This run uses the ASAP7 PDK with modified .lib files. The gates' delay, capacitance and power values were changed, so the results differ from those of the original ASAP7. The other PDK files (.lef, .gds, wire RC) are unchanged.

### config.mk
export PLATFORM = asap7
export DESIGN_NAME = access_session_ctrl_flat
export DESIGN_NICKNAME = d
export VERILOG_FILES = /design/src/rtl/access_session_ctrl_if.sv /design/src/rtl/access_session_ctrl.sv /design/src/flat_wrapper.sv
export SDC_FILE = /design/constraint.sdc
export NUM_CORES = 1
export LEC_CHECK = 0
export BUFFER_PORTS_ARGS = -buffer_cell BUFx2_ASAP7_75t_R
export CAP_MARGIN = 0
export CORE_ASPECT_RATIO = 0.75
export CORE_UTILIZATION = 40
export CORNER = TC
export CTS_CLUSTER_SIZE = 40
export DETAILED_ROUTE_END_ITERATION = 16
export HOLD_SLACK_MARGIN = 6.0
export SLEW_MARGIN = 20
export SYNTH_ARGS = -nofsm -noshare
export SYNTH_HDL_FRONTEND = slang
export SYNTH_SLANG_ARGS = --single-unit
export TC_NLDM_LIB_FILES = /design/modified/asap7sc7p5t_AO_RVT_TT_nldm_211120.lib /design/modified/asap7sc7p5t_INVBUF_RVT_TT_nldm_220122.lib /design/modified/asap7sc7p5t_OA_RVT_TT_nldm_211120.lib /design/modified/asap7sc7p5t_SIMPLE_RVT_TT_nldm_211120.lib /design/modified/asap7sc7p5t_SEQ_RVT_TT_nldm_220123.lib
### constraint.sdc
# times in ps, capacitances in fF
create_clock -name CLK -period 370 [get_ports CLK]
set_input_delay 92.5 -clock CLK [delete_from_list [all_inputs] [get_ports CLK]]
set_output_delay 92.5 -clock CLK [all_outputs]
set_load 0.5 [all_outputs]
### src/rtl/access_session_ctrl_if.sv
// Channel bundle for one access session: decoded auth-level and feature-request lines in,
// session status and grant/deny results out.
interface access_session_ctrl_if;
    logic       ATadm;
    logic       ATtest;
    logic       ATuser;
    logic       ATguest;
    logic [6:0] FT;
    logic       ACTIVE;
    logic [1:0] LVL;
    logic [6:0] GRANT;
    logic       DENY;
    logic       TOUT;
    logic       LOCK;

    modport master (
        output ATadm, ATtest, ATuser, ATguest, FT,
        input  ACTIVE, LVL, GRANT, DENY, TOUT, LOCK
    );

    modport slave (
        input  ATadm, ATtest, ATuser, ATguest, FT,
        output ACTIVE, LVL, GRANT, DENY, TOUT, LOCK
    );
endinterface

### src/rtl/access_session_ctrl.sv
// Per-channel login session controller: debounced login/logout, level latch, feature permission check
// and idle timeout. Define LOCKOUT_EN to add the consecutive-denial lockout state.
module access_session_ctrl #(
    parameter int DEB_CYC     = 16,
    parameter int TIMEOUT_CYC = 1000,
    parameter int MAX_FAIL    = 3,
    parameter int LOCK_CYC    = 500,
    parameter int CW          = 16
) (
    input  logic                  CLK,
    input  logic                  RSTN,
    access_session_ctrl_if.slave  bus
);
    localparam logic [CW-1:0] DEB_LAST = CW'(DEB_CYC - 1);
    localparam logic [CW-1:0] TO_LOAD  = CW'(TIMEOUT_CYC);

    if (DEB_CYC < 2 || TIMEOUT_CYC < 2 || MAX_FAIL < 1 || LOCK_CYC < 1) begin : g_bad_cfg
        $error("access_session_ctrl: parameter out of range");
    end

`ifdef LOCKOUT_EN
    localparam logic [CW-1:0] FAIL_LAST = CW'(MAX_FAIL - 1);
    localparam logic [CW-1:0] LOCK_LOAD = CW'(LOCK_CYC);
    typedef enum logic [1:0] {LOCKED, SESSION, LOCKOUT} state_t;
`else
    typedef enum logic [1:0] {LOCKED, SESSION} state_t;
`endif

    function automatic logic onehot7(input logic [6:0] v);
        return (v != 7'd0) && ((v & (v - 7'd1)) == 7'd0);
    endfunction

    function automatic logic [1:0] enc_lvl(input logic [3:0] a);
        if (a[3])      return 2'd3;
        else if (a[2]) return 2'd2;
        else if (a[1]) return 2'd1;
        else           return 2'd0;
    endfunction

    function automatic logic permitted(input logic [6:0] ft, input logic [1:0] lvl);
        logic [6:0] mask;
        case (lvl)
            2'd3:    mask = 7'h7F;
            2'd2:    mask = 7'h1F;
            2'd1:    mask = 7'h07;
            default: mask = 7'h01;
        endcase
        return (ft & ~mask) == 7'd0;
    endfunction

    state_t        state;
    logic [3:0]    at_p0, at_p1, at_p2;
    logic [6:0]    ft_p0, ft_p1, ft_p2;
    logic [CW-1:0] deb_cnt, idle_cnt;
    logic [1:0]    lvl_q;
    logic [6:0]    grant_q;
    logic          active_q, deny_q, tout_q;
`ifdef LOCKOUT_EN
    logic [CW-1:0] fail_cnt, lock_cnt;
    logic          lock_q;
`endif

    logic          deb_cond, deb_done, ft_chg, ft_ok, req_grant, req_deny, idle_done;
    logic [CW-1:0] deb_nxt;

    // _p1 is the synchronized value, _p2 its previous-cycle copy for change detection
    always_comb begin
        deb_cond  = (state == SESSION) ? (at_p1 == 4'd0) : onehot7({3'b000, at_p1});
        deb_done  = 1'b0;
        deb_nxt   = '0;
        if (deb_cond) begin
            if (at_p1 != at_p2)          deb_nxt  = CW'(1);
            else if (deb_cnt == DEB_LAST) deb_done = 1'b1;
            else                          deb_nxt  = deb_cnt + 1'b1;
        end
        ft_chg    = (ft_p1 != ft_p2);
        ft_ok     = onehot7(ft_p1);
        req_grant = ft_ok && permitted(ft_p1, lvl_q);
        req_deny  = ft_ok && !permitted(ft_p1, lvl_q) && ft_chg;
        idle_done = !ft_chg && (idle_cnt == CW'(1));
    end

    always_ff @(posedge CLK or negedge RSTN) begin
        if (!RSTN) begin
            state    <= LOCKED;
            at_p0    <= '0;
            at_p1    <= '0;
            at_p2    <= '0;
            ft_p0    <= '0;
            ft_p1    <= '0;
            ft_p2    <= '0;
            deb_cnt  <= '0;
            idle_cnt <= '0;
            lvl_q    <= '0;
            grant_q  <= '0;
            active_q <= 1'b0;
            deny_q   <= 1'b0;
            tout_q   <= 1'b0;
`ifdef LOCKOUT_EN
            fail_cnt <= '0;
            lock_cnt <= '0;
            lock_q   <= 1'b0;
`endif
        end else begin
            at_p0  <= {bus.ATadm, bus.ATtest, bus.ATuser, bus.ATguest};
            at_p1  <= at_p0;
            at_p2  <= at_p1;
            ft_p0  <= bus.FT;
            ft_p1  <= ft_p0;
            ft_p2  <= ft_p1;
            deny_q <= 1'b0;
            tout_q <= 1'b0;
            case (state)
                LOCKED: begin
                    deb_cnt <= deb_nxt;
                    if (deb_done) begin
                        state    <= SESSION;
                        lvl_q    <= enc_lvl(at_p1);
                        active_q <= 1'b1;
                        deb_cnt  <= '0;
                        idle_cnt <= TO_LOAD;
                    end
                end
                SESSION: begin
                    deb_cnt  <= deb_nxt;
                    grant_q  <= req_grant ? ft_p1 : 7'd0;
                    deny_q   <= req_deny;
                    idle_cnt <= ft_chg ? TO_LOAD : idle_cnt - 1'b1;
`ifdef LOCKOUT_EN
                    if (req_grant)     fail_cnt <= '0;
                    else if (req_deny) fail_cnt <= fail_cnt + 1'b1;
`endif
                    // exit priority: logout, then lockout, then idle timeout
                    if (deb_done) begin
                        state    <= LOCKED;
                        active_q <= 1'b0;
                        grant_q  <= '0;
                        deb_cnt  <= '0;
`ifdef LOCKOUT_EN
                        fail_cnt <= '0;
                    end else if (req_deny && fail_cnt == FAIL_LAST) begin
                        state    <= LOCKOUT;
                        active_q <= 1'b0;
                        grant_q  <= '0;
                        lock_q   <= 1'b1;
                        lock_cnt <= LOCK_LOAD;
                        fail_cnt <= '0;
`endif
                    end else if (idle_done) begin
                        state    <= LOCKED;
                        active_q <= 1'b0;
                        grant_q  <= '0;
                        tout_q   <= 1'b1;
                        deb_cnt  <= '0;
`ifdef LOCKOUT_EN
                        fail_cnt <= '0;
`endif
                    end
                end
`ifdef LOCKOUT_EN
                LOCKOUT: begin
                    lock_cnt <= lock_cnt - 1'b1;
                    if (lock_cnt == CW'(1)) begin
                        state   <= LOCKED;
                        lock_q  <= 1'b0;
                        deb_cnt <= '0;
                    end
                end
`endif
                default: state <= LOCKED;
            endcase
        end
    end

    assign bus.ACTIVE = active_q;
    assign bus.LVL    = lvl_q;
    assign bus.GRANT  = grant_q;
    assign bus.DENY   = deny_q;
    assign bus.TOUT   = tout_q;
`ifdef LOCKOUT_EN
    assign bus.LOCK   = lock_q;
`else
    assign bus.LOCK   = 1'b0;
`endif
endmodule

### src/flat_wrapper.sv
// flat-port wrapper written by rule: the top's interface ports become plain ports
module access_session_ctrl_flat 
#(
    parameter int DEB_CYC     = 16,
    parameter int TIMEOUT_CYC = 1000,
    parameter int MAX_FAIL    = 3,
    parameter int LOCK_CYC    = 500,
    parameter int CW          = 16
)
  (CLK, RSTN, bus_ATadm, bus_ATtest, bus_ATuser, bus_ATguest, bus_FT, bus_ACTIVE, bus_LVL, bus_GRANT, bus_DENY, bus_TOUT, bus_LOCK);
  access_session_ctrl_if bus_i ();
  input  logic CLK;
  input  logic RSTN;
  input wire logic [$bits(bus_i.ATadm)-1:0] bus_ATadm;
  input wire logic [$bits(bus_i.ATtest)-1:0] bus_ATtest;
  input wire logic [$bits(bus_i.ATuser)-1:0] bus_ATuser;
  input wire logic [$bits(bus_i.ATguest)-1:0] bus_ATguest;
  input wire logic [$bits(bus_i.FT)-1:0] bus_FT;
  output wire logic [$bits(bus_i.ACTIVE)-1:0] bus_ACTIVE;
  output wire logic [$bits(bus_i.LVL)-1:0] bus_LVL;
  output wire logic [$bits(bus_i.GRANT)-1:0] bus_GRANT;
  output wire logic [$bits(bus_i.DENY)-1:0] bus_DENY;
  output wire logic [$bits(bus_i.TOUT)-1:0] bus_TOUT;
  output wire logic [$bits(bus_i.LOCK)-1:0] bus_LOCK;
  assign bus_i.ATadm = bus_ATadm;
  assign bus_i.ATtest = bus_ATtest;
  assign bus_i.ATuser = bus_ATuser;
  assign bus_i.ATguest = bus_ATguest;
  assign bus_i.FT = bus_FT;
  assign bus_ACTIVE = bus_i.ACTIVE;
  assign bus_LVL = bus_i.LVL;
  assign bus_GRANT = bus_i.GRANT;
  assign bus_DENY = bus_i.DENY;
  assign bus_TOUT = bus_i.TOUT;
  assign bus_LOCK = bus_i.LOCK;
  access_session_ctrl #(.DEB_CYC(DEB_CYC), .TIMEOUT_CYC(TIMEOUT_CYC), .MAX_FAIL(MAX_FAIL), .LOCK_CYC(LOCK_CYC), .CW(CW)) u_core (.CLK(CLK), .RSTN(RSTN), .bus(bus_i));
endmodule
### asap7_excerpts/config.mk
# Excerpt of asap7/config.mk
# The design's config.mk overrides what is set with ?=.
export DONT_USE_CELLS          = *x1p*_ASAP7* *xp*_ASAP7*
export DONT_USE_CELLS          += SDF* ICG*
export MIN_ROUTING_LAYER       ?= M2
export MIN_CLK_ROUTING_LAYER   ?= M4
export MAX_ROUTING_LAYER       ?= M7
### asap7_excerpts/tech.lef
# Excerpt of asap7/lef/asap7_tech_1x_201209.lef
LAYER M1
  TYPE ROUTING ;
  DIRECTION VERTICAL ;
  PITCH 0.036 ;
  WIDTH 0.018 ;
END M1
LAYER M2
  TYPE ROUTING ;
  DIRECTION HORIZONTAL ;
  WIDTH 0.018 ;
  PITCH 0.045 0.036 ;
END M2
LAYER M3
  TYPE ROUTING ;
  DIRECTION VERTICAL ;
  PITCH 0.036 ;
  WIDTH 0.018 ;
END M3
LAYER M4
  TYPE ROUTING ;
  DIRECTION HORIZONTAL ;
  PITCH 0.048 ;
  WIDTH 0.024 ;
END M4
LAYER M5
  TYPE ROUTING ;
  DIRECTION VERTICAL ;
  PITCH 0.048 ;
  WIDTH 0.024 ;
END M5
LAYER M6
  TYPE ROUTING ;
  DIRECTION HORIZONTAL ;
  PITCH 0.064 ;
  WIDTH 0.032 ;
END M6
LAYER M7
  TYPE ROUTING ;
  DIRECTION VERTICAL ;
  PITCH 0.064 ;
  WIDTH 0.032 ;
  TYPE ROUTING ;
  DIRECTION VERTICAL ;
END M7
# Excerpt of asap7/lef/asap7sc7p5t_28_R_1x_220121a.lef
SITE asap7sc7p5t
  CLASS CORE ;
  SIZE 0.054 BY 0.270 ;
END asap7sc7p5t
### asap7_excerpts/setRC.tcl
# Excerpt of asap7/setRC.tcl
# Resistance in kohm and capacitance in fF, per um of wire. Final timing uses extracted values instead.
set_layer_rc -layer M2 -resistance 4.62311E-02 -capacitance 1.84542E-01
set_layer_rc -layer M3 -resistance 3.63251E-02 -capacitance 1.53955E-01
set_layer_rc -layer M4 -resistance 2.03083E-02 -capacitance 1.89434E-01
set_layer_rc -layer M5 -resistance 1.93005E-02 -capacitance 1.71593E-01
set_layer_rc -layer M6 -resistance 1.18619E-02 -capacitance 1.76146E-01
set_layer_rc -layer M7 -resistance 1.25311E-02 -capacitance 1.47030E-01
set_wire_rc -signal -resistance 3.23151E-02 -capacitance 1.73323E-01
set_wire_rc -clock -resistance 5.13971E-02 -capacitance 1.44549E-01
### asap7_excerpts/modified/cells.lib
/* modified .lib (not the original values) */
/* An excerpt, not the whole library; the values are the modified ones that the flow read. Cells:
   for some kinds of gate, the type with the most instances after synthesis (run 1). It also covers
   part of the worst setup path after layout (run 1). Some of that path's arcs have their delay
   table, with only the index points near the path's slews and loads. Where several tables fit an
   arc's edges, the slowest sets its delay; tables that set no delay on this path are left out. The
   other tables are samples, cut to their first index points. Units and nominal conditions, the same
   in each file, are given once. Other cells, attributes and tables are omitted. */
/* /design/modified/asap7sc7p5t_AO_RVT_TT_nldm_211120.lib (modified) */
library (asap7sc7p5t_AO_RVT_TT_nldm_211120) {
  delay_model : table_lookup;
  capacitive_load_unit (1,ff);
  leakage_power_unit : "1pW";
  time_unit : "1ps";
  voltage_unit : "1V";
  nom_voltage : 0.7;
  lu_table_template (delay_template_7x7_x1) {
    variable_1 : input_net_transition;
    variable_2 : total_output_net_capacitance;
  }
  cell (AO21x1_ASAP7_75t_R) {
    area : 0.08748;
    leakage_power () {
      value : 94.6397;
    }
    pin (Y) {
      direction : output;
      function : "(A1 * A2) + (B)";
      timing () {
        related_pin : "A1";
        timing_sense : positive_unate;
        timing_type : combinational;
        cell_rise (delay_template_7x7_x1) {
          index_1 ("5, 10, 20");
          index_2 ("0.72, 1.44");
          values ( \
            "14.9774, 17.917", \
            "15.9726, 18.9108", \
            "17.8006, 20.742" \
          );
        }
      }
    }
    pin (A1) {
      direction : input;
      capacitance : 0.633868;
    }
    pin (A2) {
      direction : input;
      capacitance : 0.649823;
    }
    pin (B) {
      direction : input;
      capacitance : 0.65064;
    }
  }
}
/* /design/modified/asap7sc7p5t_INVBUF_RVT_TT_nldm_220122.lib (modified) */
library (asap7sc7p5t_INVBUF_RVT_TT_nldm_211120) {
  lu_table_template (delay_template_7x7_x1) {
    variable_1 : input_net_transition;
    variable_2 : total_output_net_capacitance;
  }
  power_lut_template (power_template_7x7_x1) {
    variable_1 : input_transition_time;
    variable_2 : total_output_net_capacitance;
  }
  cell (BUFx2_ASAP7_75t_R) {
    area : 0.0729;
    leakage_power () {
      value : 69.5773;
    }
    pin (Y) {
      direction : output;
      function : "A";
      timing () {
        related_pin : "A";
        timing_sense : positive_unate;
        timing_type : combinational;
        cell_rise (delay_template_7x7_x1) {
          index_1 ("5, 10, 20");
          index_2 ("1.44, 2.88, 5.76");
          values ( \
            "16.1108, 19.265, 24.949", \
            "17.8019, 20.8899, 26.678", \
            "20.8752, 23.9841, 29.643" \
          );
        }
      }
    }
    pin (A) {
      direction : input;
      capacitance : 0.598392;
    }
  }
  cell (INVx1_ASAP7_75t_R) {
    area : 0.04374;
    leakage_power () {
      value : 19.9519;
    }
    pin (Y) {
      direction : output;
      function : "!A";
      timing () {
        related_pin : "A";
        timing_sense : negative_unate;
        timing_type : combinational;
        cell_rise (delay_template_7x7_x1) {
          index_1 ("5, 10");
          index_2 ("0.72, 1.44, 2.88");
          values ( \
            "8.9793, 12.7936, 20.2481", \
            "11.3092, 15.1007, 22.5068" \
          );
        }
      }
      internal_power () {
        related_pin : "A";
        rise_power (power_template_7x7_x1) {
          index_1 ("5, 10, 20");
          index_2 ("0.72, 1.44, 2.88");
          values ( \
            "0.0838874, 0.0860823, 0.0875651", \
            "0.0802035, 0.0822742, 0.0829083", \
            "0.0789118, 0.0802208, 0.0828228" \
          );
        }
      }
    }
    pin (A) {
      direction : input;
      capacitance : 0.880298;
    }
  }
}
/* /design/modified/asap7sc7p5t_OA_RVT_TT_nldm_211120.lib (modified) */
library (asap7sc7p5t_OA_RVT_TT_nldm_211120) {
  lu_table_template (delay_template_7x7_x1) {
    variable_1 : input_net_transition;
    variable_2 : total_output_net_capacitance;
  }
  cell (OA21x2_ASAP7_75t_R) {
    area : 0.10206;
    leakage_power () {
      value : 62.2377;
    }
    pin (Y) {
      direction : output;
      function : "(A1 * B) + (A2 * B)";
      timing () {
        related_pin : "A1";
        timing_sense : positive_unate;
        timing_type : combinational;
        cell_rise (delay_template_7x7_x1) {
          index_1 ("5, 10, 20");
          index_2 ("1.44, 2.88");
          values ( \
            "25.2419, 29.6552", \
            "27.0619, 31.4723", \
            "31.0234, 35.3668" \
          );
        }
      }
    }
    pin (A1) {
      direction : input;
      capacitance : 0.587965;
    }
    pin (A2) {
      direction : input;
      capacitance : 0.619984;
    }
    pin (B) {
      direction : input;
      capacitance : 0.607013;
    }
  }
}
/* /design/modified/asap7sc7p5t_SIMPLE_RVT_TT_nldm_211120.lib (modified) */
library (asap7sc7p5t_SIMPLE_RVT_TT_nldm_211120) {
  lu_table_template (delay_template_7x7_x1) {
    variable_1 : input_net_transition;
    variable_2 : total_output_net_capacitance;
  }
  power_lut_template (power_template_7x7_x1) {
    variable_1 : input_transition_time;
    variable_2 : total_output_net_capacitance;
  }
  cell (AND2x4_ASAP7_75t_R) {
    area : 0.1458;
    pin (Y) {
      direction : output;
      function : "(A * B)";
      timing () {
        related_pin : "B";
        timing_sense : positive_unate;
        timing_type : combinational;
        cell_rise (delay_template_7x7_x1) {
          index_1 ("10, 20");
          index_2 ("2.88, 5.76, 11.52");
          values ( \
            "30.6719, 36.1138, 45.6616", \
            "35.5332, 40.9613, 50.5075" \
          );
        }
      }
    }
    pin (A) {
      direction : input;
      capacitance : 1.24784;
    }
    pin (B) {
      direction : input;
      capacitance : 1.20343;
    }
  }
  cell (AND3x1_ASAP7_75t_R) {
    area : 0.08748;
    leakage_power () {
      value : 42.3192;
    }
    pin (Y) {
      direction : output;
      function : "(A * B * C)";
      internal_power () {
        related_pin : "C";
        rise_power (power_template_7x7_x1) {
          index_1 ("5, 10, 20");
          index_2 ("0.72, 1.44");
          values ( \
            "0.10288, 0.107368", \
            "0.0994972, 0.103779", \
            "0.0945096, 0.0983947" \
          );
        }
      }
    }
    pin (A) {
      direction : input;
      capacitance : 0.719501;
    }
    pin (B) {
      direction : input;
      capacitance : 0.674678;
    }
    pin (C) {
      direction : input;
      capacitance : 0.673794;
    }
  }
  cell (NAND2x1_ASAP7_75t_R) {
    area : 0.08748;
    leakage_power () {
      value : 43.793;
    }
    pin (Y) {
      direction : output;
      function : "(!A) + (!B)";
      timing () {
        related_pin : "A";
        timing_sense : negative_unate;
        timing_type : combinational;
        cell_rise (delay_template_7x7_x1) {
          index_1 ("5, 10, 20");
          index_2 ("0.72, 1.44, 2.88");
          values ( \
            "15.1506, 19.4783, 27.9193", \
            "17.655, 22.1248, 30.5377", \
            "22.996, 27.3816, 35.8986" \
          );
        }
      }
    }
    pin (A) {
      direction : input;
      capacitance : 0.940674;
    }
    pin (B) {
      direction : input;
      capacitance : 0.940814;
    }
  }
  cell (NOR3x1_ASAP7_75t_R) {
    area : 0.16038;
    leakage_power () {
      value : 49.6536;
    }
    pin (Y) {
      direction : output;
      function : "(!A * !B * !C)";
      timing () {
        related_pin : "A";
        timing_sense : negative_unate;
        timing_type : combinational;
        cell_rise (delay_template_7x7_x1) {
          index_1 ("5, 10, 20");
          index_2 ("0.72, 1.44, 2.88");
          values ( \
            "12.4622, 16.5255, 24.4184", \
            "14.2937, 18.4698, 26.304", \
            "17.5534, 22.3558, 30.2236" \
          );
        }
      }
    }
    pin (A) {
      direction : input;
      capacitance : 1.75007;
    }
    pin (B) {
      direction : input;
      capacitance : 1.70002;
    }
    pin (C) {
      direction : input;
      capacitance : 1.64282;
    }
  }
  cell (OR2x2_ASAP7_75t_R) {
    area : 0.08748;
    pin (Y) {
      direction : output;
      function : "(A) + (B)";
      timing () {
        related_pin : "A";
        timing_sense : positive_unate;
        timing_type : combinational;
        cell_fall (delay_template_7x7_x1) {
          index_1 ("20, 40, 80");
          index_2 ("1.44, 2.88, 5.76");
          values ( \
            "38.9952, 43.8939, 52.0254", \
            "45.6412, 50.5811, 58.802", \
            "55.3805, 60.6124, 69.0753" \
          );
        }
      }
    }
    pin (A) {
      direction : input;
      capacitance : 0.628329;
    }
    pin (B) {
      direction : input;
      capacitance : 0.645747;
    }
  }
  cell (OR3x1_ASAP7_75t_R) {
    area : 0.08748;
    leakage_power () {
      value : 51.369;
    }
    pin (Y) {
      direction : output;
      function : "(A) + (B) + (C)";
    }
    pin (A) {
      direction : input;
      capacitance : 0.733471;
    }
    pin (B) {
      direction : input;
      capacitance : 0.685797;
    }
    pin (C) {
      direction : input;
      capacitance : 0.686152;
    }
  }
  cell (OR4x1_ASAP7_75t_R) {
    area : 0.10206;
    pin (Y) {
      direction : output;
      function : "(A) + (B) + (C) + (D)";
      timing () {
        related_pin : "A";
        timing_sense : positive_unate;
        timing_type : combinational;
        cell_fall (delay_template_7x7_x1) {
          index_1 ("40, 80");
          index_2 ("1.44, 2.88, 5.76");
          values ( \
            "63.8595, 73.2016, 89.0098", \
            "76.5114, 86.4817, 102.76" \
          );
        }
      }
    }
    pin (A) {
      direction : input;
      capacitance : 0.739257;
    }
    pin (B) {
      direction : input;
      capacitance : 0.6843;
    }
    pin (C) {
      direction : input;
      capacitance : 0.679243;
    }
    pin (D) {
      direction : input;
      capacitance : 0.703368;
    }
  }
  cell (TIEHIx1_ASAP7_75t_R) {
    area : 0.04374;
    leakage_power () {
      value : 0.36827;
    }
    pin (H) {
      direction : output;
      function : "1";
    }
  }
  cell (XNOR2x2_ASAP7_75t_R) {
    area : 0.16038;
    leakage_power () {
      value : 111.172;
    }
    pin (Y) {
      direction : output;
      function : "(A * B) + (!A * !B)";
    }
    pin (A) {
      direction : input;
      capacitance : 1.14773;
    }
    pin (B) {
      direction : input;
      capacitance : 1.10961;
    }
  }
  cell (XOR2x2_ASAP7_75t_R) {
    area : 0.16038;
    pin (Y) {
      direction : output;
      function : "(A * !B) + (!A * B)";
      timing () {
        related_pin : "A";
        timing_sense : negative_unate;
        timing_type : combinational;
        when : "B";
        cell_rise (delay_template_7x7_x1) {
          index_1 ("20, 40");
          index_2 ("1.44, 2.88, 5.76");
          values ( \
            "36.313, 40.002, 46.3821", \
            "41.3908, 45.1167, 51.5014" \
          );
        }
      }
    }
    pin (A) {
      direction : input;
      capacitance : 1.08659;
    }
    pin (B) {
      direction : input;
      capacitance : 1.147;
    }
  }
}
/* /design/modified/asap7sc7p5t_SEQ_RVT_TT_nldm_220123.lib (modified) */
library (asap7sc7p5t_SEQ_RVT_TT_nldm_220123) {
  lu_table_template (delay_template_7x7) {
    variable_1 : input_net_transition;
    variable_2 : total_output_net_capacitance;
  }
  power_lut_template (passive_power_template_7x1) {
    variable_1 : input_transition_time;
  }
  cell (DFFASRHQNx1_ASAP7_75t_R) {
    area : 0.37908;
    leakage_power () {
      value : 147.163;
    }
    pin (QN) {
      direction : output;
      function : "IQN";
      timing () {
        related_pin : "CLK";
        timing_sense : non_unate;
        timing_type : rising_edge;
        cell_fall (delay_template_7x7) {
          index_1 ("10, 20, 40");
          index_2 ("1.44, 2.88");
          values ( \
            "54.4707, 62.7403", \
            "57.5274, 65.7986", \
            "62.6825, 70.9562" \
          );
        }
      }
    }
    pin (CLK) {
      direction : input;
      capacitance : 0.462899;
      internal_power () {
        when : "(!D * !RESETN * !SETN * !QN)";
        rise_power (passive_power_template_7x1) {
          index_1 ("5, 10");
          values ( \
            "0.176229, 0.174311" \
          );
        }
      }
    }
    pin (D) {
      direction : input;
      capacitance : 0.561679;
    }
    pin (RESETN) {
      direction : input;
      capacitance : 0.73979;
    }
    pin (SETN) {
      direction : input;
      capacitance : 1.07945;
    }
    ff (IQN,IQNN) {
      clear : "!SETN";
      clocked_on : "CLK";
      next_state : "!D";
      preset : "!RESETN";
    }
  }
}
The following results are with the modified .lib, not the original.
# Cells and area after synthesis (run 1), for the excerpt's cell types
synth_cells_by_type:
  columns: ["cell", "n", "total_area_um2"]
  rows:
  - ["DFFASRHQNx1", 77, 29.189]
  - ["INVx1", 50, 2.187]
  - ["AND3x1", 25, 2.187]
  - ["OA21x2", 14, 1.429]
  - ["AO21x1", 13, 1.137]
  - ["NAND2x1", 13, 1.137]
  - ["OR3x1", 9, 0.787]
  - ["BUFx2", 8, 0.583]
  - ["XNOR2x2", 7, 1.123]
  - ["XOR2x2", 6, 0.962]
  - ["OR2x2", 6, 0.525]
  - ["OR4x1", 5, 0.510]
  - ["NOR3x1", 2, 0.321]
  - ["AND2x4", 2, 0.292]
  - ["TIEHIx1", 1, 0.044]
  - ["types not in the excerpt (24)", 83, 10.512]
  - ["all cells", 321, 52.925]

# Worst setup path after layout (run 1), arc by arc
# Extracted parasitics: loads include the wires, and delays are computed at the effective capacitance, not at the whole load.
layout_launch:
  path_kind: "reg-to-reg"
  launch_clock_arrival_ps: 60.5
layout_arcs:
  columns: ["cell", "arc", "edge_in_out", "wire_delay_in_ps", "input_transition_ps", "output_load_fF", "cell_delay_ps"]
  rows:
  - ["DFFASRHQNx1", "CLK to QN", "rise to fall", 0.0, 25.7, 1.65, 60.1]
  - ["OR4x1", "D to Y", "fall to fall", 0.2, 26.8, 2.73, 72.3]
  - ["OR4x1", "A to Y", "fall to fall", 0.4, 40.8, 1.55, 64.8]
  - ["OR2x2", "A to Y", "fall to fall", 0.1, 28.9, 1.69, 42.8]
  - ["OR3x1", "A to Y", "fall to fall", 0.1, 17.8, 1.95, 49.6]
  - ["XOR2x2", "A to Y", "fall to rise", 0.1, 29.9, 1.38, 38.6]
  - ["AND2x4", "B to Y", "rise to rise", 0.1, 12.3, 0.60, 27.5]
layout_path_end:
  arrival_ps: 417.3
  required_ps: 419.1
  setup_slack_ps: 1.7

The following results are with the modified .lib, not the original.
==> impl_results.md, run 1 <==
- Root Buffer: BUFx4
- Sequential share of the synthesized area: 0.552
- DRT antenna net count: 0
- Compound-cell area share of the yosys netlist: 0.143
- Worst Path Arrival: 417 ps
- Worst setup SP type: register
- PD cells: 4620 nW/um^2
- Tot GR Track Use: 0.0633
- Drt pass-1 iters: 6
- Reg clk slew, reported paths: 27 ps
- Ys async rst share: 1.00
- H-tree levels: 3
- Status: finished clean
- Most used cell, CP: OR4x1
- Hold Vio Cnt, Final: 0
- Final TNS setup: 0 ps
- Ys flop type: DFFASRHQNx1
- VDD IR max: 1980 uV
- Initial Util: 0.412
- Setup Viol. Count Final: 0
- HPWL Detailed: 644 microns
- Routed M2 length: 389 microns
- Global-route wire length before repair: 1.47 mm
- Via Count: 3454
- Pwr Total: 0.310 mW
- M4 WL post-DR: 67 microns
- Adder-cell share of the synthesized area: 0
- Simple-Gate Fraction of Synth Area: 0.181
- Final clock skew: 4.80 ps
- Total Wirelength: 884 microns
- DRC errors left: 0
- Critical Path, Cell by Cell: OR4x1 > OR4x1 > OR2x2 > OR3x1 > XOR2x2 > AND2x4
- Port Buf Inserts: 24
- Area Growth Syn to Fin: 26.6%
- Grt ovf: 0
- Worst Hold End: u_core.at_p0[1]
- Min-Delay Path Class: input pin to register
- M3 WL: 406 microns
- Number of global-route vias before repair: 3212
- Yosys cell types: 39
- Post-synth top area cell: DFFASRHQNx1
- Clk sink count: 77
- Crit. End Element: register
- Vias per cell: 6.13
- Slew Limit Fails: 0
- Hold path depth: 1
- Worst skew pair latency: 62 ps
- Fin crit share: 0.995
- Critical Setup Path Class: register to register
- Largest net degree at the start of global routing: 78
- Crit-path max cell delay: 72 ps
- Die area: 183 sq um
- Nets: 499
- First DRT Iteration DRCs: 72
- Critical path fanouts, max: 3
- Post-placement cell area: 64.3 sq um
- Die W: 15.3 microns
- Layout fillers: 649
- Clock tree buffer depth: 2
- Most frequent cells in the layout: 77 x DFFASRHQNx1, 77 x TIEHIx1, 62 x BUFx3
- Antenna cells: 0
- Avg Synthesized Cell Area: 0.165 sq um
- Flop-to-flop setup slack: 2 ps
- RSZ-0062 raised after global routing: yes
- Synth Cell Area: 52.9 sq um
- Seq cells post-synth: 77
- Critical R2R Capture: u_core.deb_cnt[15]
- Slew headroom: 0.615
- Final Cell Area: 67.0 sq um
- Area contributors post-synth: DFFASRHQNx1 55%, AND3x1 4.1%, INVx1 4.1%, OA21x2 2.7%, OAI21x1 2.4%
- Worst slew pin tran: 123 ps
- Min Hold Slack: 28.3 ps
- Largest family of logic cells by synthesized area: simple AND/OR/NAND/NOR gates
- Row cnt: 36
- R2R cell count: 6
- Leakage: 27.2 nW
- Xor-xnor portion of the synthesized cell area: 0.0559
- Achievable frequency: 2.72 GHz
- CP required: 419 ps
- Num CTS Buffers: 9
- Synthesis warning total: 1
- Routability-driven placement congestion ratio: 0.543
- Core area: 129 sq um
- Hold_sp: bus_ATuser
- Synth top area share: 0.552
- Top Ports: 26
- CP max-delay cell: OR4x1
- Post-CTS Hold Buffers: 0
- Tmin final: 368 ps
- R2R Path Start: u_core.deb_cnt[3]
- Max Cap Viol: 0
- CTS tree: done
- Syn Inst Count: 321
- Share of cells above drive strength 1: 0.348
- Die height: 12.0 microns
- WL per Instance: 1.57 microns
## worst max-delay path: cells and delay by family, from the launching register on
kind | cells | cell delay [ps]
and+or+nand+nor | 5 | 257
DFF | 1 | 60
xor gates and xnor gates | 1 | 39
## metal layers
| metal | GRT usage | part of all wire | vias up |
|---|---|---|---|
| M1 | - | - | 1323 |
| M2 | 0.158 | 0.44 | 1945 |
| M3 | 0.116 | 0.46 | 161 |
| M4 | 0.0230 | 0.076 | 25 |
| M5 | 0.0164 | 0.024 | 0 |
| M6 | 0 | 0 | 0 |
| M7 | 0 | 0 | - |
## cell type report
type | instances | area (sq um) | area share
repair buffers | 91 | 7.90 | 0.118
clock inverters | 6 | 0.539 | 0.00805
tie cells | 78 | 3.41 | 0.0509
multi-input cells | 179 | 20.3 | 0.303
well taps | 72 | 2.10 | 0.0313
clock buffers | 10 | 1.36 | 0.0202
flip-flops and latches | 77 | 29.2 | 0.436
inverters | 50 | 2.22 | 0.0331
## state kept, by name, summed over array words and instances, names as in the netlist
name,cells
u_core.deb_cnt,16
u_core.idle_cnt,16
u_core.bus.GRANT,7
u_core.ft_p0,7
u_core.ft_p1,7
u_core.ft_p2,7
u_core.at_p0,4
u_core.at_p1,4
u_core.at_p2,4
u_core.bus.LVL,2
u_core.bus.DENY,1
u_core.bus.TOUT,1
u_core.state,1
## cell usage after synthesis (3+ instances only)
cell	instances
BUFx2	8
INVx1	50
OR3x1	9
OR2x2	6
OA21x2	14
AO21x1	13
NAND2x2	3
OR4x1	5
AND4x2	5
DFFASRHQNx1	77
OA211x2	5
XNOR2x2	7
AOI21x1	5
OAI22x1	7
AND4x1	8
XNOR2x1	5
BUFx6f	3
AO32x1	4
AND3x1	25
OAI21x1	11
NAND2x1	13
AND2x2	9
XOR2x2	6
## report_power, final
| part | total (mW) | internal (mW) | switching (mW) |
|---|---|---|---|
| clock network | 0.164 | 0.0616 | 0.102 |
| logic | 0.0331 | 0.0130 | 0.0201 |
| registers | 0.112 | 0.108 | 0.00456 |
| total | 0.310 | 0.182 | 0.127 |
## how the worst max path moves through the flow
stage / startpoint / to / slack [ps] / cells past startpoint
4_1_cts: u_core.deb_cnt[5] / u_core.deb_cnt[15] / 0.3 / 6
6_report: u_core.deb_cnt[3] / u_core.deb_cnt[15] / 2 / 6
2_1_floorplan: u_core.deb_cnt[1] / u_core.deb_cnt[15] / -27 / 7
3_5_place_dp: u_core.deb_cnt[3] / u_core.deb_cnt[15] / -6 / 6
3_3_place_gp: u_core.deb_cnt[3] / u_core.deb_cnt[15] / -0.9 / 6
5_1_grt: u_core.deb_cnt[3] / u_core.deb_cnt[15] / -6 / 6
## what timing repair did
item                                    CTS  global route
endpoints found under the setup margin    6            26
setup buffers                             3             5
pin swaps                                 6            12
resized for setup                         1             0
gates cloned                              0             0
## logic make-up after synthesis
| logic type | count (synthesis) |
|---|---|
| AND/OR/NAND/NOR | 95 |
| flip-flops | 77 |
| AO/OA/AOI/OAI | 66 |
| buffers and inverters | 63 |
| XOR/XNOR | 18 |
| other | 2 |
## through the flow
stage	cells	setup WS, ps	utilization
final	563	1.74	0.521
after global routing	563	-5.81	0.521
after CTS	558	0.267	0.517
after detailed placement	539	-5.92	0.500
after global placement	539	-0.864	0.500
after floorplan	397	-26.8	-
(Power assumes the default switching activity.)
==> run 2: changes to the inputs <==
- CTS_BUF_LIST: not set -> BUFx8_ASAP7_75t_R BUFx16f_ASAP7_75t_R
- REMOVE_ABC_BUFFERS: not set -> 1
The following results are with the modified .lib, not the original.
==> run 2 against run 1 <==
Against the previous run:
- the run now ends with setup timing unresolved
- count of clock-buffer cells in the layout fell by 1
- maximum frequency shrank 1.4%
- die area is the same
- flip-flop and latch count unchanged
- first-iteration DRC count increased by 17%
- wire length unchanged
- sequential power about the same
- sequential share of layout area decreased by 0.59 points
- total power up 7.1%
- combinational power increased by 1%
- hold slack better by 10 ps
==> impl_results.md, run 2 (synthesis gave the netlist of run 1 again) <==
- Layout fillers: 628
- Critical R2R Capture: u_core.deb_cnt[15]
- Fin crit share: 1.01
- Switching Fraction: 0.412
- HPWL Detailed: 655 microns
- Hold path depth: 1
- Net switching power: 0.137 mW
- Placement Setup Slack: -25.2 ps
- Clk sink count: 77
- R2R cell count: 6
- Share of cells above drive strength 1: 0.355
- DRC errors left: 0
- Number of global-route vias before repair: 3270
- Total Wirelength: 884 microns
- Gate power share: 0.101
- Clock tree buffer depth: 2
- Worst Hold End: u_core.at_p0[2]
- Register Area: 29.2 sq um
- Top Ports: 26
- Die W: 15.3 microns
- H-tree levels: 3
- Final clock skew: 4.02 ps
- Nets: 507
- Vias per cell: 6.02
- Worst Path Arrival: 410 ps
- Setup Viol. Count Final: 1
- Pwr Total: 0.332 mW
- Min Hold Slack: 38.7 ps
- Flop pwr share: 0.340
- Most frequent cells in the layout: 77 x DFFASRHQNx1, 77 x TIEHIx1, 69 x BUFx3
- Flop-to-flop setup slack: -3 ps
- Routability-driven placement congestion ratio: 0.545
- Hold Vio Cnt, Final: 0
- Critical path fanouts, max: 3
- Internal cell power: 0.195 mW
- Grt ovf: 0
- Die area: 183 sq um
- Tmin final: 373 ps
- Area Growth Syn to Fin: 28.3%
- Max Cap Viol: 0
- Global-route wire length before repair: 1.50 mm
- Antenna cells: 0
- Slew headroom: 0.617
- WL per Instance: 1.55 microns
- Row cnt: 36
- Die height: 12.0 microns
- Slew Limit Fails: 0
- Failing checks: setup timing
- Core area: 129 sq um
- R2R Path Start: u_core.deb_cnt[0]
- Reg clk slew, reported paths: 19 ps
- Crit. End Element: register
- Achievable frequency: 2.68 GHz
- PD cells: 4880 nW/um^2
- Worst skew pair latency: 53 ps
- Num CTS Buffers: 9
- Status: finished, violations left
- Worst setup SP type: register
- Tot GR Track Use: 0.0642
- Biggest regs: u_core.deb_cnt (16), u_core.idle_cnt (16)
- RSZ-0062 raised after global routing: yes
- VDD IR max: 2910 uV
- CTS tree: done
- Worst setup margin: -3.33 ps
- Port Buf Inserts: 24
- Clock share of power: 0.559
- Area of the multi-input gates: 20.1 sq um
- CP required: 406 ps
- Hold_sp: bus_ATtest
- Root Buffer: BUFx8
- DRT antenna net count: 0
- Critical Setup Path Class: register to register
- Initial Util: 0.412
- Via Count: 3435
- Post-CTS Hold Buffers: 0
- Largest net degree at the start of global routing: 50
- Min-Delay Path Class: input pin to register
- First DRT Iteration DRCs: 84
- Drt pass-1 iters: 4
- Worst slew pin tran: 122 ps
- Leakage: 28.2 nW
-- run 2: power groups by stage --
stage / logic, mW / registers [mW] / clock network (mW)
floorplan: 0.0181 / 0.117 / 0
detailed placement: 0.0315 / 0.116 / 0
CTS: 0.0321 / 0.113 / 0.189
global route: 0.0358 / 0.113 / 0.196
global placement: 0.0312 / 0.116 / 0
finish: 0.0335 / 0.113 / 0.185
-- run 2: how the worst max path moves through the flow --
stage                            startpoint                 end  cells past startpoint
after global placement    u_core.deb_cnt[6]  u_core.deb_cnt[15]                      6
after CTS                 u_core.deb_cnt[3]  u_core.deb_cnt[15]                      6
final                     u_core.deb_cnt[0]  u_core.deb_cnt[15]                      6
after global routing      u_core.deb_cnt[0]  u_core.deb_cnt[15]                      6
after detailed placement  u_core.deb_cnt[6]  u_core.deb_cnt[15]                      6
after floorplan             u_core.state[0]   u_core.deb_cnt[3]                      6
-- run 2: layout make-up --
class                      count  share of cell area
tie                           78              0.0502
clock inverter                 7              0.0101
sequential                    77               0.430
multi-input combinational    179               0.296
tap                           72              0.0309
timing repair buffer          99               0.128
clock buffer                   9              0.0232
inverter                      50              0.0322
-- run 2: repair_timing --
| action | in CTS | in global routing |
|---|---|---|
| pin swaps | 7 | 15 |
| resized for setup | 0 | 0 |
| setup endpoints to repair | 22 | 18 |
| setup buffers | 5 | 14 |
-- run 2: per-layer routing --
layer / global-route usage / routed length [microns]
M3: 0.124 / 418
M6: 0 / 0
M5: 0.0148 / 22
M7: 0 / 0
M2: 0.149 / 374
M4: 0.0282 / 68
-- run 2: stage by stage --
stage,instance area [sq um],setup TNS (ps),std cells,utilization
detailed placement,63.9,-33.2,536,0.497
floorplan,54.9,-4710,384,-
finish,67.9,-3.33,571,0.528
CTS,66.7,-8.98,557,0.518
global placement,63.9,-18.6,536,0.497
global route,67.9,-26.9,571,0.528
-- run 2: worst max-delay path: stages (launching register included) --
cell and delay, ps:
DFFASRHQNx1 57, OR4x1 72, OR4x1 66, OR2x2 43, OR3x1 52, XOR2x2 39
AND2x4 27
==> run 3: changes to the inputs <==
- ABC_AREA: not set -> 1
The following results are with the modified .lib, not the original.
==> run 3 against run 2 <==
Against the previous run:
- the run now ends clean
- largest power group unchanged
- critical endpoint is now u_core.idle_cnt[12]
- global-route usage increased by 0.16 points
- register-to-register slack improved by 24 ps
- core utilization decreased by 5.3 points
- via count increased by 20%
- first-iteration DRC count increased by 15%
- sequential power about the same
- critical path depth increased by 1
- clock power decreased by 18%
- total power decreased by 7.9%
- hold slack improved by 3.1 ps
==> impl_results.md, run 3 <==
- Status: finished clean
- Worst skew pair latency: 52 ps
- CTS resizes: 0
- Final clock skew: 3.24 ps
- Clock tree buffer depth: 2
- Post-CTS Hold Buffers: 0
- Layout fillers: 868
- Vias per cell: 6.24
- Compound-cell area share of the yosys netlist: 0.211
- DRC errors left: 0
- Clk sink count: 77
- Xor-xnor portion of the synthesized cell area: 0.0681
- Nets: 590
- Slew headroom: 0.565
- Commonest cells post-synth: 77 x DFFASRHQNx1, 69 x INVx1, 55 x NAND2x1
- WL per Instance: 1.72 microns
- Avg Synthesized Cell Area: 0.150 sq um
- Initial Util: 0.411
- Count leader, synth: DFFASRHQNx1
- Synth top area share: 0.428
- Die height: 13.3 microns
- Most used cell, CP: OAI21x1
- Adder-cell share of the synthesized area: 0
- Achievable frequency: 2.86 GHz
- Die W: 17.1 microns
- Antenna cells: 0
- Largest net degree at the start of global routing: 78
- Final TNS setup: 0 ps
- Drt pass-1 iters: 3
- Port Buf Inserts: 24
- Layout Cells excl Fill: 661
- Post-synth top area cell: DFFASRHQNx1
- Placed insts: 648
- Yosys cell types: 31
- Synth Cell Area: 68.3 sq um
- Die area: 228 sq um
- Tmin final: 350 ps
- Routability-driven placement congestion ratio: 0.555
- Critical Setup Path Class: register to register
- Post-CTS Setup Bufs: 0
- Fin util: 0.475
- Seq cells post-synth: 77
- Num CTS Buffers: 9
- Fin crit share: 0.945
- Max Cap Viol: 0
- Biggest regs: u_core.deb_cnt (16), u_core.idle_cnt (16)
- Slew Limit Fails: 0
- Min Hold Slack: 41.8 ps
- Synthesis warning total: 1
- First DRT Iteration DRCs: 97
- Share of cells above drive strength 1: 0.237
- DRT antenna net count: 0
- Row cnt: 41
- Top Ports: 26
- Via Count: 4125
- Critical path fanouts, max: 7
- Tot GR Track Use: 0.0658
- Total Wirelength: 1.14 mm
- Placement Setup Slack: 21.6 ps
- Number of global-route vias before repair: 3930
- Pwr Total: 0.305 mW
- Global-route wire length before repair: 1.91 mm
- Crit. End Element: register
- Critical Path, Cell by Cell: NAND2x1 > NOR2x2 > NAND3x2 > INVx2 > AND2x2 > OAI21x1 > OAI21x1
- Syn Inst Count: 455
- PD cells: 3870 nW/um^2
- Worst slew pin tran: 139 ps
- Root Buffer: BUFx8
- Ys flop type: DFFASRHQNx1
- Worst setup SP type: register
- Grt ovf: 0
- Simple-Gate Fraction of Synth Area: 0.229
- Worst Path Arrival: 395 ps
- CP required: 415 ps
- Core area: 166 sq um
- Post-placement cell area: 77.1 sq um
- Area Growth Syn to Fin: 15.5%
- Largest family of logic cells by synthesized area: simple AND/OR/NAND/NOR gates
- VDD IR max: 1510 uV
- CTS tree: done
- H-tree levels: 3
- Min-Delay Path Class: input pin to register
- Most frequent cells in the layout: 77 x DFFASRHQNx1, 77 x TIEHIx1, 69 x INVx1
- Hold Vio Cnt, Final: 0
- Final Cell Area: 78.9 sq um
- Worst setup margin: 20.2 ps
- Sequential share of the synthesized area: 0.428
- CP max-delay cell: DFFASRHQNx1
- HPWL Detailed: 860 microns
- Leakage: 30.5 nW
- Area contributors post-synth: DFFASRHQNx1 43%, NAND2x1 7.0%, NOR2x1 6.8%, AOI211x1 6.1%, XOR2x2 5.2%
- Setup Viol. Count Final: 0
- Ys async rst share: 1.00
- Crit-path max cell delay: 67 ps
- RSZ-0062 raised after global routing: no
- Reg clk slew, reported paths: 15 ps
run 3: final timing paths:
path	from	end	slack (ps)	cells past startpoint
setup reg to reg	u_core.idle_cnt[1]	u_core.idle_cnt[12]	20	7
hold / removal	bus_FT[2]	u_core.ft_p0[2]	42	1
hold reg to reg	u_core.ft_p0[5]	u_core.ft_p1[5]	46	1
setup / recovery	u_core.idle_cnt[1]	u_core.idle_cnt[12]	20	7
min in group asynchronous	RSTN	u_core.idle_cnt[8]	66	2
max in group asynchronous	RSTN	u_core.deb_cnt[14]	262	2
run 3: critical path, delay by kind of cell, from the launching register on:
kind,cells,cell delay [ps]
and+or+nand+nor,4,209
buffers and inverters,1,31
AOI/OAI and AO/OA,2,35
DFF,1,67
run 3: power breakdown:
group | internal, mW | leakage [nW] | total, mW | switching (mW)
clock | 0.0670 | 1.17 | 0.152 | 0.0853
combinational | 0.0121 | 23.1 | 0.0385 | 0.0264
sequential | 0.109 | 6.18 | 0.115 | 0.00572
run 3: routing by layer:
metal,vias up,global-route usage,wire length (microns)
M7,-,0,0
M6,0,0,0
M5,0,0.0169,23
M4,27,0.0214,78
M3,153,0.117,515
M2,2328,0.170,520
M1,1617,-,-
run 3: final cells by class:
| type | count | area, sq um | share of cell area |
|---|---|---|---|
| inverter | 71 | 3.15 | 0.0399 |
| timing repair buffer | 50 | 4.26 | 0.0540 |
| tie | 78 | 3.41 | 0.0432 |
| sequential | 77 | 29.2 | 0.370 |
| clock inverter | 4 | 0.219 | 0.00277 |
| multi-input combinational | 290 | 34.7 | 0.440 |
| clock buffer | 9 | 1.57 | 0.0200 |
| tap | 82 | 2.39 | 0.0303 |
run 3: cell families (layout without fill, tap and decap cells):
kind of cell | after synthesis | after routing
AND/OR/NAND/NOR | 155 | 155
AO/OA/AOI/OAI | 106 | 106
XOR/XNOR | 29 | 29
buffers and inverters | 86 | 134
other | 2 | 78
flip-flops | 77 | 77
